This run uses the ASAP7 PDK with modified .lib files. The gates' delay, capacitance and power values were changed, so the results differ from those of the original ASAP7. The other PDK files (.lef, .gds, wire RC) are unchanged.

<file path="src/rtl/scalar_register.sv">
// Enable-gated N-bit storage register for one scalar operand.
// Synchronous active-high reset clears it; output comes straight from the flop.
module scalar_register #(
    parameter int N = 32
) (
    input  logic         clk,
    input  logic         rst,
    input  logic         en,
    input  logic [N-1:0] data_in,
    output logic [N-1:0] data_out
);

    // Reset takes priority over a simultaneous write.
    always_ff @(posedge clk) begin
        if (rst) begin
            data_out <= '0;
        end else if (en) begin
            data_out <= data_in;
        end
    end

endmodule

</file>
<file path="config.mk">
export PLATFORM = asap7
export DESIGN_NAME = scalar_register
export DESIGN_NICKNAME = d
export VERILOG_FILES = /design/src/rtl/scalar_register.sv
export SDC_FILE = /design/constraint.sdc
export NUM_CORES = 1
export LEC_CHECK = 0
export BC_NLDM_LIB_FILES = /design/modified/asap7sc7p5t_AO_RVT_FF_nldm_211120.lib /design/modified/asap7sc7p5t_INVBUF_RVT_FF_nldm_220122.lib /design/modified/asap7sc7p5t_OA_RVT_FF_nldm_211120.lib /design/modified/asap7sc7p5t_SIMPLE_RVT_FF_nldm_211120.lib /design/modified/asap7sc7p5t_SEQ_RVT_FF_nldm_220123.lib
export BUFFER_PORTS_ARGS = -buffer_cell BUFx2_ASAP7_75t_R
export CAP_MARGIN = 25
export CORE_ASPECT_RATIO = 1.5
export CORE_MARGIN = 1.2
export CORE_UTILIZATION = 49
export CORNER = BC
export DETAILED_ROUTE_END_ITERATION = 12
export PLACE_DENSITY = 0.77
export REMOVE_ABC_BUFFERS = 1
export SYNTH_ARGS = -nofsm -noshare
export SYNTH_HDL_FRONTEND = slang
export SYNTH_SLANG_ARGS = --single-unit
</file>
<file path="constraint.sdc">
# times in ps, capacitances in fF
create_clock -name clk -period 100 [get_ports clk]
set_input_delay 5 -clock clk [delete_from_list [all_inputs] [get_ports clk]]
set_output_delay 5 -clock clk [all_outputs]
set_load 10 [all_outputs]
</file>
<file path="asap7_excerpts/config.mk">
# Excerpt of asap7/config.mk
# The design's config.mk overrides what is set with ?=.
export DONT_USE_CELLS          = *x1p*_ASAP7* *xp*_ASAP7*
export DONT_USE_CELLS          += SDF* ICG*
export PLACE_DENSITY ?= 0.60
export MIN_ROUTING_LAYER       ?= M2
export MIN_CLK_ROUTING_LAYER   ?= M4
export MAX_ROUTING_LAYER       ?= M7
</file>
<file path="asap7_excerpts/tech.lef">
# Excerpt of asap7/lef/asap7_tech_1x_201209.lef
LAYER M1
  TYPE ROUTING ;
  DIRECTION VERTICAL ;
  PITCH 0.036 ;
  WIDTH 0.018 ;
END M1
LAYER M2
  TYPE ROUTING ;
  DIRECTION HORIZONTAL ;
  WIDTH 0.018 ;
  PITCH 0.045 0.036 ;
END M2
LAYER M3
  TYPE ROUTING ;
  DIRECTION VERTICAL ;
  PITCH 0.036 ;
  WIDTH 0.018 ;
END M3
LAYER M4
  TYPE ROUTING ;
  DIRECTION HORIZONTAL ;
  PITCH 0.048 ;
  WIDTH 0.024 ;
END M4
LAYER M5
  TYPE ROUTING ;
  DIRECTION VERTICAL ;
  PITCH 0.048 ;
  WIDTH 0.024 ;
END M5
LAYER M6
  TYPE ROUTING ;
  DIRECTION HORIZONTAL ;
  PITCH 0.064 ;
  WIDTH 0.032 ;
END M6
LAYER M7
  TYPE ROUTING ;
  DIRECTION VERTICAL ;
  PITCH 0.064 ;
  WIDTH 0.032 ;
  TYPE ROUTING ;
  DIRECTION VERTICAL ;
END M7
# Excerpt of asap7/lef/asap7sc7p5t_28_R_1x_220121a.lef
SITE asap7sc7p5t
  CLASS CORE ;
  SIZE 0.054 BY 0.270 ;
END asap7sc7p5t
</file>
<file path="asap7_excerpts/setRC.tcl">
# Excerpt of asap7/setRC.tcl
# kohm/um and fF/um, for estimates until the routed wires are extracted.
set_layer_rc -layer M2 -resistance 4.62311E-02 -capacitance 1.84542E-01
set_layer_rc -layer M3 -resistance 3.63251E-02 -capacitance 1.53955E-01
set_layer_rc -layer M4 -resistance 2.03083E-02 -capacitance 1.89434E-01
set_layer_rc -layer M5 -resistance 1.93005E-02 -capacitance 1.71593E-01
set_layer_rc -layer M6 -resistance 1.18619E-02 -capacitance 1.76146E-01
set_layer_rc -layer M7 -resistance 1.25311E-02 -capacitance 1.47030E-01
set_wire_rc -signal -resistance 3.23151E-02 -capacitance 1.73323E-01
set_wire_rc -clock -resistance 5.13971E-02 -capacitance 1.44549E-01
</file>
<file path="asap7_excerpts/modified/cells.lib">
/* modified .lib (not the original values) */
/* Excerpt of the modified library that the flow read. It holds, for a selection of cell families,
   the type with the most instances after synthesis of the first run. Some cells of the worst setup
   path after synthesis of the first run are included. Some of that path's arcs have their delay
   table, with only the index points near the path's slews and loads. The other tables are samples,
   cut to their first index points. Units and nominal conditions, the same in each file, are given
   once. Other cells, attributes and tables are omitted. */
/* /design/modified/asap7sc7p5t_AO_RVT_FF_nldm_211120.lib (modified) */
library (asap7sc7p5t_AO_RVT_FF_nldm_211120) {
  delay_model : table_lookup;
  capacitive_load_unit (1,ff);
  leakage_power_unit : "1pW";
  time_unit : "1ps";
  voltage_unit : "1V";
  input_threshold_pct_fall : 50;
  input_threshold_pct_rise : 50;
  nom_voltage : 0.77;
  output_threshold_pct_fall : 50;
  output_threshold_pct_rise : 50;
  slew_lower_threshold_pct_fall : 10;
  slew_lower_threshold_pct_rise : 10;
  slew_upper_threshold_pct_fall : 90;
  slew_upper_threshold_pct_rise : 90;
  lu_table_template (delay_template_7x7_x1) {
    variable_1 : input_net_transition;
    variable_2 : total_output_net_capacitance;
  }
  power_lut_template (power_template_7x7_x1) {
    variable_1 : input_transition_time;
    variable_2 : total_output_net_capacitance;
  }
  cell (AOI21x1_ASAP7_75t_R) {
    area : 0.11664;
    leakage_power () {
      value : 99.3749;
    }
    pin (Y) {
      direction : output;
      function : "(!A1 * !B) + (!A2 * !B)";
      max_capacitance : 23.04;
      timing () {
        related_pin : "A2";
        timing_sense : negative_unate;
        timing_type : combinational;
        cell_rise (delay_template_7x7_x1) {
          index_1 ("5, 10, 20");
          index_2 ("0.36, 0.72");
          values ( \
            "8.86951, 10.1518", \
            "10.4058, 11.7591", \
            "12.5892, 14.1832" \
          );
        }
      }
      internal_power () {
        related_pin : "B";
        when : "(!A1 * !A2)";
        rise_power (power_template_7x7_x1) {
          index_1 ("5, 10, 20");
          index_2 ("0.36, 0.72");
          values ( \
            "0.25984, 0.263666", \
            "0.255467, 0.25759", \
            "0.258863, 0.259622" \
          );
        }
      }
    }
    pin (A1) {
      direction : input;
      capacitance : 1.07862;
    }
    pin (A2) {
      direction : input;
      capacitance : 0.9481;
    }
    pin (B) {
      direction : input;
      capacitance : 1.08021;
    }
  }
}
/* /design/modified/asap7sc7p5t_INVBUF_RVT_FF_nldm_220122.lib (modified) */
library (asap7sc7p5t_INVBUF_RVT_FF_nldm_211120) {
  lu_table_template (delay_template_7x7_x1) {
    variable_1 : input_net_transition;
    variable_2 : total_output_net_capacitance;
  }
  cell (BUFx6f_ASAP7_75t_R) {
    area : 0.1458;
    leakage_power () {
      value : 258.321;
    }
    pin (Y) {
      direction : output;
      function : "A";
      max_capacitance : 184.32;
      timing () {
        related_pin : "A";
        timing_sense : positive_unate;
        timing_type : combinational;
        cell_rise (delay_template_7x7_x1) {
          index_1 ("5, 10, 20");
          index_2 ("2.88, 5.76");
          values ( \
            "11.4032, 13.1359", \
            "13.0103, 14.7342", \
            "15.5962, 17.3401" \
          );
        }
      }
    }
    pin (A) {
      direction : input;
      capacitance : 1.06653;
    }
  }
  cell (INVx1_ASAP7_75t_R) {
    area : 0.04374;
    leakage_power () {
      value : 39.7918;
    }
    pin (Y) {
      direction : output;
      function : "!A";
      max_capacitance : 46.08;
      timing () {
        related_pin : "A";
        timing_sense : negative_unate;
        timing_type : combinational;
        cell_rise (delay_template_7x7_x1) {
          index_1 ("5, 10");
          index_2 ("0.72, 1.44, 2.88");
          values ( \
            "4.42733, 6.11076, 9.4072", \
            "5.68724, 7.54427, 10.8259" \
          );
        }
      }
    }
    pin (A) {
      direction : input;
      capacitance : 0.74525;
    }
  }
}
/* /design/modified/asap7sc7p5t_SIMPLE_RVT_FF_nldm_211120.lib (modified) */
library (asap7sc7p5t_SIMPLE_RVT_FF_nldm_250407) {
  lu_table_template (delay_template_7x7) {
    variable_1 : input_net_transition;
    variable_2 : total_output_net_capacitance;
  }
  power_lut_template (power_template_7x7) {
    variable_1 : input_transition_time;
    variable_2 : total_output_net_capacitance;
  }
  cell (NAND2x1_ASAP7_75t_R) {
    area : 0.08748;
    cell_leakage_power : 46.0044;
    leakage_power () {
      value : 46.0044;
    }
    pin (Y) {
      direction : output;
      function : "(!A) + (!B)";
      max_capacitance : 46.08;
      timing () {
        related_pin : "A";
        timing_sense : negative_unate;
        timing_type : combinational;
        cell_rise (delay_template_7x7) {
          index_1 ("5, 10, 20");
          index_2 ("0.72, 1.44, 2.88");
          values ( \
            "9.77122, 12.2941, 17.1981", \
            "11.8364, 14.3743, 19.3118", \
            "15.4908, 18.5105, 23.6426" \
          );
        }
      }
      internal_power () {
        related_pin : "B";
        rise_power (power_template_7x7) {
          index_1 ("5, 10, 20");
          index_2 ("0.72, 1.44, 2.88");
          values ( \
            "0.214963, 0.235024, 0.25338", \
            "0.196059, 0.213464, 0.233709", \
            "0.189376, 0.199788, 0.213757" \
          );
        }
      }
    }
    pin (A) {
      direction : input;
      capacitance : 0.863184;
    }
    pin (B) {
      direction : input;
      capacitance : 0.86444;
    }
  }
  cell (OR2x2_ASAP7_75t_R) {
    area : 0.08748;
    cell_leakage_power : 120.683;
    leakage_power () {
      value : 120.683;
    }
    pin (Y) {
      direction : output;
      function : "(A) + (B)";
      max_capacitance : 92.16;
    }
    pin (A) {
      direction : input;
      capacitance : 0.424848;
    }
    pin (B) {
      direction : input;
      capacitance : 0.423311;
    }
  }
  cell (OR2x4_ASAP7_75t_R) {
    area : 0.11664;
    pin (Y) {
      direction : output;
      function : "(A) + (B)";
      max_capacitance : 184.32;
      timing () {
        related_pin : "B";
        timing_sense : positive_unate;
        timing_type : combinational;
        cell_fall (delay_template_7x7) {
          index_1 ("5, 10, 20");
          index_2 ("2.88, 5.76");
          values ( \
            "22.6538, 25.5001", \
            "24.1585, 27.0011", \
            "27.2743, 30.1084" \
          );
        }
      }
    }
    pin (A) {
      direction : input;
      capacitance : 0.424032;
    }
    pin (B) {
      direction : input;
      capacitance : 0.423223;
    }
  }
}
/* /design/modified/asap7sc7p5t_SEQ_RVT_FF_nldm_220123.lib (modified) */
library (asap7sc7p5t_SEQ_RVT_FF_nldm_220123) {
  lu_table_template (delay_template_7x7) {
    variable_1 : input_net_transition;
    variable_2 : total_output_net_capacitance;
  }
  power_lut_template (passive_power_template_7x1) {
    variable_1 : input_transition_time;
  }
  cell (DFFHQNx1_ASAP7_75t_R) {
    area : 0.2916;
    leakage_power () {
      value : 140.149;
    }
    pin (QN) {
      direction : output;
      function : "IQN";
      max_capacitance : 46.08;
      timing () {
        related_pin : "CLK";
        timing_sense : non_unate;
        timing_type : rising_edge;
        cell_fall (delay_template_7x7) {
          index_1 ("5, 10");
          index_2 ("0.72, 1.44");
          values ( \
            "34.4765, 38.2942", \
            "36.1082, 39.9293" \
          );
        }
      }
    }
    pin (CLK) {
      direction : input;
      capacitance : 0.464589;
      internal_power () {
        when : "(!D * !QN)";
        fall_power (passive_power_template_7x1) {
          index_1 ("5, 10, 20");
          values ( \
            "0.751836, 0.745767, 0.740366" \
          );
        }
      }
    }
    pin (D) {
      direction : input;
      capacitance : 0.553001;
    }
    ff (IQN,IQNN) {
      clocked_on : "CLK";
      next_state : "!D";
    }
  }
}
</file>
(results with the modified .lib)
Yosys cells after proc, flatten, opt, wreduce, memory -nomap -nowiden
Index checks and enable logic that the tools add are counted.

storage, ports and cells
  register bits after elaboration = 32
  output and inout port bits = 32
  bits of input ports = 35

Longest topological paths before layout
Gate-level depths: netlist of the first run.

  depth in word-level cells = 0
  gate-level depth with buffers = 4
  gate-level depth less buffers = 2

Least setup slack after synthesis of the first run
OpenSTA, ideal clock, no wires.

  kind = reg2reg
  start = register, netlist name data_out[29]
  end = register data_out[29]
  required time = 84.5 ps
  library setup time = 15.5 ps
  path slack = 14.4 ps
  arrival time = 70.1 ps
  stages on the path, launching flop included = 3
  cells stage by stage = DFFHQNx1 OR2x4 AOI21x1

RTL lines
  item                  RTL line  RTL
  end signal, assigned  18        data_out <= data_in;
  end, declared         10        output logic [N-1:0] data_out

Final worst setup path of the first run
  start = register data_out[1]
  end = output port data_out[1]

No word-level cell between the ends.

Cells and area after synthesis of the first run, for the excerpt's cell types
instances and area
  cell type        number  area (µm²)
  DFFHQNx1         32      9.331
  AOI21x1          32      3.732
  NAND2x1          32      2.799
  INVx1            32      1.400
  OR2x2            28      2.449
  BUFx6f           7       1.021
  OR2x4            4       0.467
  other types (1)  4       0.350
  total            171     21.549

Worst setup path after synthesis of the first run, arc by arc
OpenSTA, ideal clock, no wires.

launch
  kind = reg2reg
  clock arrival at the launching flip-flop = 0.0 ps

arcs
  cell type  arc        edges         input transition (ps)  load (fF)  arc delay (ps)  output arrival (ps)
  DFFHQNx1   CLK to QN  rise to fall  0.0                    1.17       35.2            35.2
  OR2x4      B to Y     fall to fall  16.7                   0.95       24.4            59.6
  AOI21x1    A2 to Y    fall to rise  8.2                    0.55       10.6            70.1

at the end point
  arrival time = 70.1 ps
  required time = 84.5 ps
  path slack = 14.4 ps

(results with the modified .lib)
==> impl_metrics.env, run 1 <==
export IMPL_drt_vias_per_instance=4.94
export IMPL_power_density_nw_per_um2=28900
export IMPL_crit_buf_inv=2
export IMPL_syn_area_sq_um=21.5
export IMPL_syn_area_per_cell_sq_um=0.126
export IMPL_synth_seq_cells=32
export IMPL_cts_inserted_buffers=5
export IMPL_clock_latency_ps=36
export IMPL_clkPwrFrac_pct=21.3
export IMPL_syn_instance_count=171
export IMPL_largest_reg_flops=32
export IMPL_ctsLongestPathBuffers=2
export IMPL_switchingPower_mw=0.356
export IMPL_core_area_sq_um=41.9
export IMPL_grt_ovfl_total=0
export IMPL_fin_skew_ps=0
export IMPL_path_max_fanout=2
export IMPL_grt_usage_pct=9.15
export IMPL_finalSetupViolations=34
export IMPL_place_congestion=0.463
export IMPL_hold_violations=0
export IMPL_drive_gt1_share_pct=61.9
export IMPL_final_cell_mix="BUFx2 (130), BUFx6f (35)"
export IMPL_rsz0062_at_grt="yes"
export IMPL_cp_slowest_cell="DFFHQNx1"
export IMPL_die_area_sq_um=82.2
export IMPL_port_buffers=66
export IMPL_max_stage_delay_ps=45
export IMPL_grt_pass1_wl_microns=950
export IMPL_synth_adder_area_share_pct=0
export IMPL_place_ws_ps=7.45
export IMPL_rows=29
export IMPL_cts_tree="done"
export IMPL_maxSlewHeadroom_pct=88.1
export IMPL_leakage_nw=24.8
export IMPL_synth_simple_area_share_pct=26.5
export IMPL_yosys_area_top_type="DFFHQNx1"
export IMPL_yosysUniqueCellTypes=8
export IMPL_period_needed_ps=114
export IMPL_worst_hold_startpoint="data_in[0]"
export IMPL_post_route_period_util_pct=114
export IMPL_startpoint_type="flop"
export IMPL_wire_per_inst_microns=1.47
export IMPL_layout_commonest_cell="BUFx2"
export IMPL_seq_area_frac_synth_pct=43.3
export IMPL_hp_class="in2reg"
export IMPL_dp_hpwl_microns=310
export IMPL_start_util_pct=51.5
export IMPL_startpoint="data_out[1]"
export IMPL_synth_xor_area_share_pct=0
export IMPL_htreeDepth=2
export IMPL_synth_top_area_share_pct=43.3
export IMPL_die_y_microns=10.5
export IMPL_yosys_top_cells_area="DFFHQNx1 (43%), AOI21x1 (17%), NAND2x1 (13%)"
export IMPL_reg_top3="data_out: 32 flops"
export IMPL_maxCapViolCount=0
export IMPL_cp_top_family="flip-flops"
export IMPL_cts_sinks=32
export IMPL_ioPinCount=67
export IMPL_worst_ep_required_time_ps=95
export IMPL_drc=0
export IMPL_netSwitchingFraction_pct=32.9
export IMPL_power_internal_mw=0.728
export IMPL_fp_dieW_microns=7.81
export IMPL_wl_microns=579
export IMPL_clk_pin_slew_ps=21
export IMPL_cp_arrival_ps=109
export IMPL_synth_comb_area_leader="simple AND/OR/NAND/NOR gates"
export IMPL_vdd_drop_max_v=0.0137
export IMPL_worst_pin_slew_ps=38.1
export IMPL_violations="setup timing"
export IMPL_status="complete, but fails checks"
export IMPL_dr_wl_m4_microns=41
export IMPL_n_fill_cell=154
export IMPL_drtPass1Iterations=2
export IMPL_worstSetupPathType="reg2out"
export IMPL_syn2layout_area_growth_pct=74.2
export IMPL_drt_first_iter_violations=19
export IMPL_num_vias=1947
export IMPL_yosysWarnings=1
export IMPL_crit_path_cell_trace="INVx1 -> BUFx6f"
export IMPL_num_nets_final=370
export IMPL_wl_m3_microns=319
export IMPL_fmax_mhz=8780
export IMPL_power_mw=1.08
export IMPL_n_antenna_cell=0
export IMPL_synth_compound_area_share_pct=17.3
export IMPL_setup_ws_ps=-13.9
export IMPL_ant_nets=0
export IMPL_r2r_start="data_out[2]"
export IMPL_grt_max_degree=21
export IMPL_clockRootBuffer="BUFx2"
export IMPL_comb_power_share_pct=29.2
export IMPL_largest_register="data_out"
export IMPL_first_global_vias=2170
export IMPL_m2Wirelength_microns=179
export IMPL_power_frac_seq_pct=49.5
export IMPL_report_final_slew_viol_count=0
export IMPL_crit_path_end_kind="output port"
## repair_timing
item / 4_1_cts / 5_1_grt
hold endpoints to repair: 32 / 0
setup endpoints to repair: 32 / 34
setup buffers: 1 / 2
resized for setup: 97 / 2
hold buffers: 93 / 0
pin swaps: 0 / 1
## metal layers
metal	vias to the layer above	track usage (%)	part of all wire (%)
M7	-	0	0
M6	0	0	0
M5	0	3.90	6.6
M4	49	3.61	7.1
M3	101	21.1	55
M2	968	15.3	31
M1	829	-	-
## worst reg2reg max path: stages (launching register included)
cell,delay (ps)
DFFHQNx1,45
BUFx3,17
OR2x2,16
AOI21x1,10
BUFx3,15
## stage by stage
stage               utilization [%]  area [sq um]  cells  TNS, ps  hold slack, ps
finish                         89.7          37.5    394     -364            7.88
CTS                            89.2          37.3    392     -319            6.63
global route                   89.7          37.5    394     -509            7.14
global placement               65.4          27.4    290        0            24.1
floorplan                         -          20.2    160        0           0.328
detailed placement             65.4          27.4    290        0            24.5
## synthesized netlist by cell type, drive strengths merged
library cell and count:
NAND2 32, DFFHQN 32, AOI21 32, INV 32, BUF 11, OR2 32
## final timing paths
check        cells after the start      endpoint  slack [ps]
min                              5   data_out[0]           8
max                              2   data_out[1]         -14
max reg2reg                      4   data_out[2]          -8
min reg2reg                      2  data_out[29]          55
## power by group through the flow
stage	sequential (mW)	combinational (mW)	clock [mW]
6_report	0.537	0.317	0.231
5_1_grt	0.538	0.330	0.242
4_1_cts	0.536	0.310	0.231
3_5_place_dp	0.554	0.229	0
3_3_place_gp	0.555	0.227	0
2_1_floorplan	0.553	0.149	0
## kinds of logic (layout without fill, tap and decap cells)
kind of cell	count (synthesis)	after routing
flops	32	32
simple gates	64	64
compound gates	32	32
buf+inv	43	208
## layout make-up
class	count	area, sq um	share of cell area [%]
inverters	32	1.40	3.73
flip-flops and latches	32	9.33	24.9
repair buffers	168	14.9	39.7
clock buffers	8	0.685	1.83
well taps	58	1.69	4.51
multi-input cells	96	9.51	25.3
Note: power is estimated with default switching activity, not from simulation.
==> run 2, diff against run 1 <==
--- a/config.mk
+++ b/config.mk
@@ -7,14 +7,14 @@
 export LEC_CHECK = 0
 export BC_NLDM_LIB_FILES = /design/modified/asap7sc7p5t_AO_RVT_FF_nldm_211120.lib /design/modified/asap7sc7p5t_INVBUF_RVT_FF_nldm_220122.lib /design/modified/asap7sc7p5t_OA_RVT_FF_nldm_211120.lib /design/modified/asap7sc7p5t_SIMPLE_RVT_FF_nldm_211120.lib /design/modified/asap7sc7p5t_SEQ_RVT_FF_nldm_220123.lib
 export BUFFER_PORTS_ARGS = -buffer_cell BUFx2_ASAP7_75t_R
-export CAP_MARGIN = 25
+export CAP_MARGIN = 20
 export CORE_ASPECT_RATIO = 1.5
 export CORE_MARGIN = 1.2
 export CORE_UTILIZATION = 49
 export CORNER = BC
+export CTS_CLUSTER_SIZE = 16
 export DETAILED_ROUTE_END_ITERATION = 12
 export PLACE_DENSITY = 0.77
-export REMOVE_ABC_BUFFERS = 1
 export SYNTH_ARGS = -nofsm -noshare
 export SYNTH_HDL_FRONTEND = slang
 export SYNTH_SLANG_ARGS = --single-unit
(results with the modified .lib)
==> run 2 against run 1 <==
Against the previous run: the flow still finishes with violations (setup timing); critical endpoint is now data_out[27]; wire length is 18% lower; non-clock buffer count fell by 26; global-route usage down 1.8 points; sequential cell count unchanged; sequential power hardly changed; hold slack worse by 0.41 ps; total power is 2.5% higher; clock skew did not move; first-iteration DRC count down 21%; maximum frequency increased by 1.4%.
==> impl_metrics.env, run 2 (synthesis gave the netlist of run 1 again) <==
export IMPL_ctsLongestPathBuffers=2
export IMPL_rsz0062_at_grt="yes"
export IMPL_drt_first_iter_violations=15
export IMPL_path_max_fanout=2
export IMPL_power_density_nw_per_um2=31100
export IMPL_crit_path_end_kind="output port"
export IMPL_placed_area_sq_um=27.2
export IMPL_cts_sinks=32
export IMPL_die_area_sq_um=82.2
export IMPL_num_nets_final=344
export IMPL_power_frac_seq_pct=48.2
export IMPL_cp_arrival_ps=107
export IMPL_post_route_period_util_pct=112
export IMPL_violations="setup timing"
export IMPL_start_util_pct=51.5
export IMPL_worst_pin_slew_ps=54.2
export IMPL_reg_top3="data_out: 32 flops"
export IMPL_drc=0
export IMPL_grt_pass1_wl_microns=772
export IMPL_vdd_drop_max_v=0.0158
export IMPL_switchingPower_mw=0.355
export IMPL_ioPinCount=67
export IMPL_fin_skew_ps=0
export IMPL_grt_ovfl_total=0
export IMPL_max_stage_delay_ps=45
export IMPL_drtPass1Iterations=2
export IMPL_first_global_vias=1836
export IMPL_cts_tree="done"
export IMPL_fp_dieW_microns=7.81
export IMPL_leakage_nw=23.6
export IMPL_port_buffers=66
export IMPL_report_final_slew_viol_count=0
export IMPL_hold_worst_slack_ps=7.47
export IMPL_cp_top_family="flip-flops"
export IMPL_syn2layout_area_growth_pct=66.0
export IMPL_crit_buf_inv=2
export IMPL_fmax_mhz=8900
export IMPL_power_internal_mw=0.757
export IMPL_place_congestion=0.485
export IMPL_n_antenna_cell=0
export IMPL_wire_per_inst_microns=1.28
export IMPL_drt_vias_per_instance=4.84
export IMPL_maxSlewHeadroom_pct=83.1
export IMPL_finalSetupViolations=32
export IMPL_grt_max_degree=33
export IMPL_htreeDepth=2
export IMPL_clockRootBuffer="BUFx2"
export IMPL_final_cell_mix="BUFx2 (106), BUFx6f (35)"
export IMPL_core_area_sq_um=41.9
export IMPL_clk_pin_slew_ps=22
export IMPL_comb_power_share_pct=26.7
export IMPL_clock_latency_ps=36
export IMPL_grt_usage_pct=7.38
export IMPL_maxCapViolCount=0
export IMPL_setup_ws_ps=-12.3
export IMPL_crit_path_cell_trace="INVx1 -> BUFx6f"
export IMPL_largest_reg_flops=32
export IMPL_wl_microns=472
export IMPL_ant_nets=0
export IMPL_status="complete, but fails checks"
export IMPL_startpoint_type="flop"
export IMPL_num_vias=1782
export IMPL_cp_slowest_cell="DFFHQNx1"
export IMPL_hp_class="in2reg"
export IMPL_fin_area_sq_um=35.8
export IMPL_power_mw=1.11
export IMPL_worst_ep_required_time_ps=95
export IMPL_die_y_microns=10.5
export IMPL_dp_hpwl_microns=289
export IMPL_worstSetupPathType="reg2out"
export IMPL_netSwitchingFraction_pct=31.9
export IMPL_period_needed_ps=112
export IMPL_hold_violations=0
export IMPL_largest_register="data_out"
export IMPL_drive_gt1_share_pct=58.7
export IMPL_cts_inserted_buffers=5
export IMPL_clkPwrFrac_pct=25.0
export IMPL_synth_nets=206
export IMPL_rows=29
export IMPL_layout_commonest_cell="BUFx2"
[run 2: cell types whose count changed in the layout (fill, tap and decap cells not counted)]
cell / delta
OR2x6: -1
BUFx2: -24
OR2x4: +1
BUFx4: -2
BUFx4f: +1
BUFx16f: +1
BUFx3: -2
[run 2: per-layer routing]
metal	global-route usage, %	wire length (microns)
M2	13.4	159
M3	14.9	236
M4	3.97	42
M5	3.85	34
M6	0	0
M7	0	0
[run 2: area by class of cell]
type	count	area, sq um
Timing Repair Buffer	142	13.0
Multi-Input combinational cell	96	9.45
Sequential cell	32	9.33
Fill cell	166	6.08
Tap cell	58	1.69
Inverter	32	1.40
Clock buffer	8	0.919
[run 2: what timing repair did]
item | 4_1_cts | 5_1_grt
hold buffers | 67 | 0
endpoints found under the setup margin | 32 | 32
resized for setup | 96 | 0
endpoints found under the hold margin | 32 | 0
setup buffers | 1 | 4
[run 2: worst reg2reg max path, stage delays in order, from the launching register on]
cell and delay, ps:
DFFHQNx1 44, BUFx3 16, OR2x2 16, AOI21x1 11
[run 2: worst paths after layout]
| kind | from | to | slack, ps | cells past startpoint |
|---|---|---|---|---|
| min reg2reg | data_out[11] | data_out[11] | 50 | 2 |
| max | data_out[27] | data_out[27] | -12 | 2 |
| min | data_in[22] | data_out[22] | 7 | 5 |
| max reg2reg | data_out[7] | data_out[7] | 3 | 3 |
[run 2: per-stage QoR]
step	setup TNS, ps	instances	setup slack [ps]	utilization (%)
final	-331	368	-12.3	85.5
after global routing	-489	368	-17.0	85.5
after CTS	-334	364	-11.7	84.6
after detailed placement	0	288	10.7	65.0
after global placement	0	288	11.0	65.0
after floorplan	0	171	14.4	-
[run 2: power groups by stage]
stage / logic [mW] / clock network (mW) / registers (mW)
after floorplan: 0.183 / 0 / 0.553
after global placement: 0.226 / 0 / 0.555
after detailed placement: 0.227 / 0 / 0.554
after CTS: 0.293 / 0.280 / 0.536
after global routing: 0.310 / 0.294 / 0.538
final: 0.297 / 0.278 / 0.536
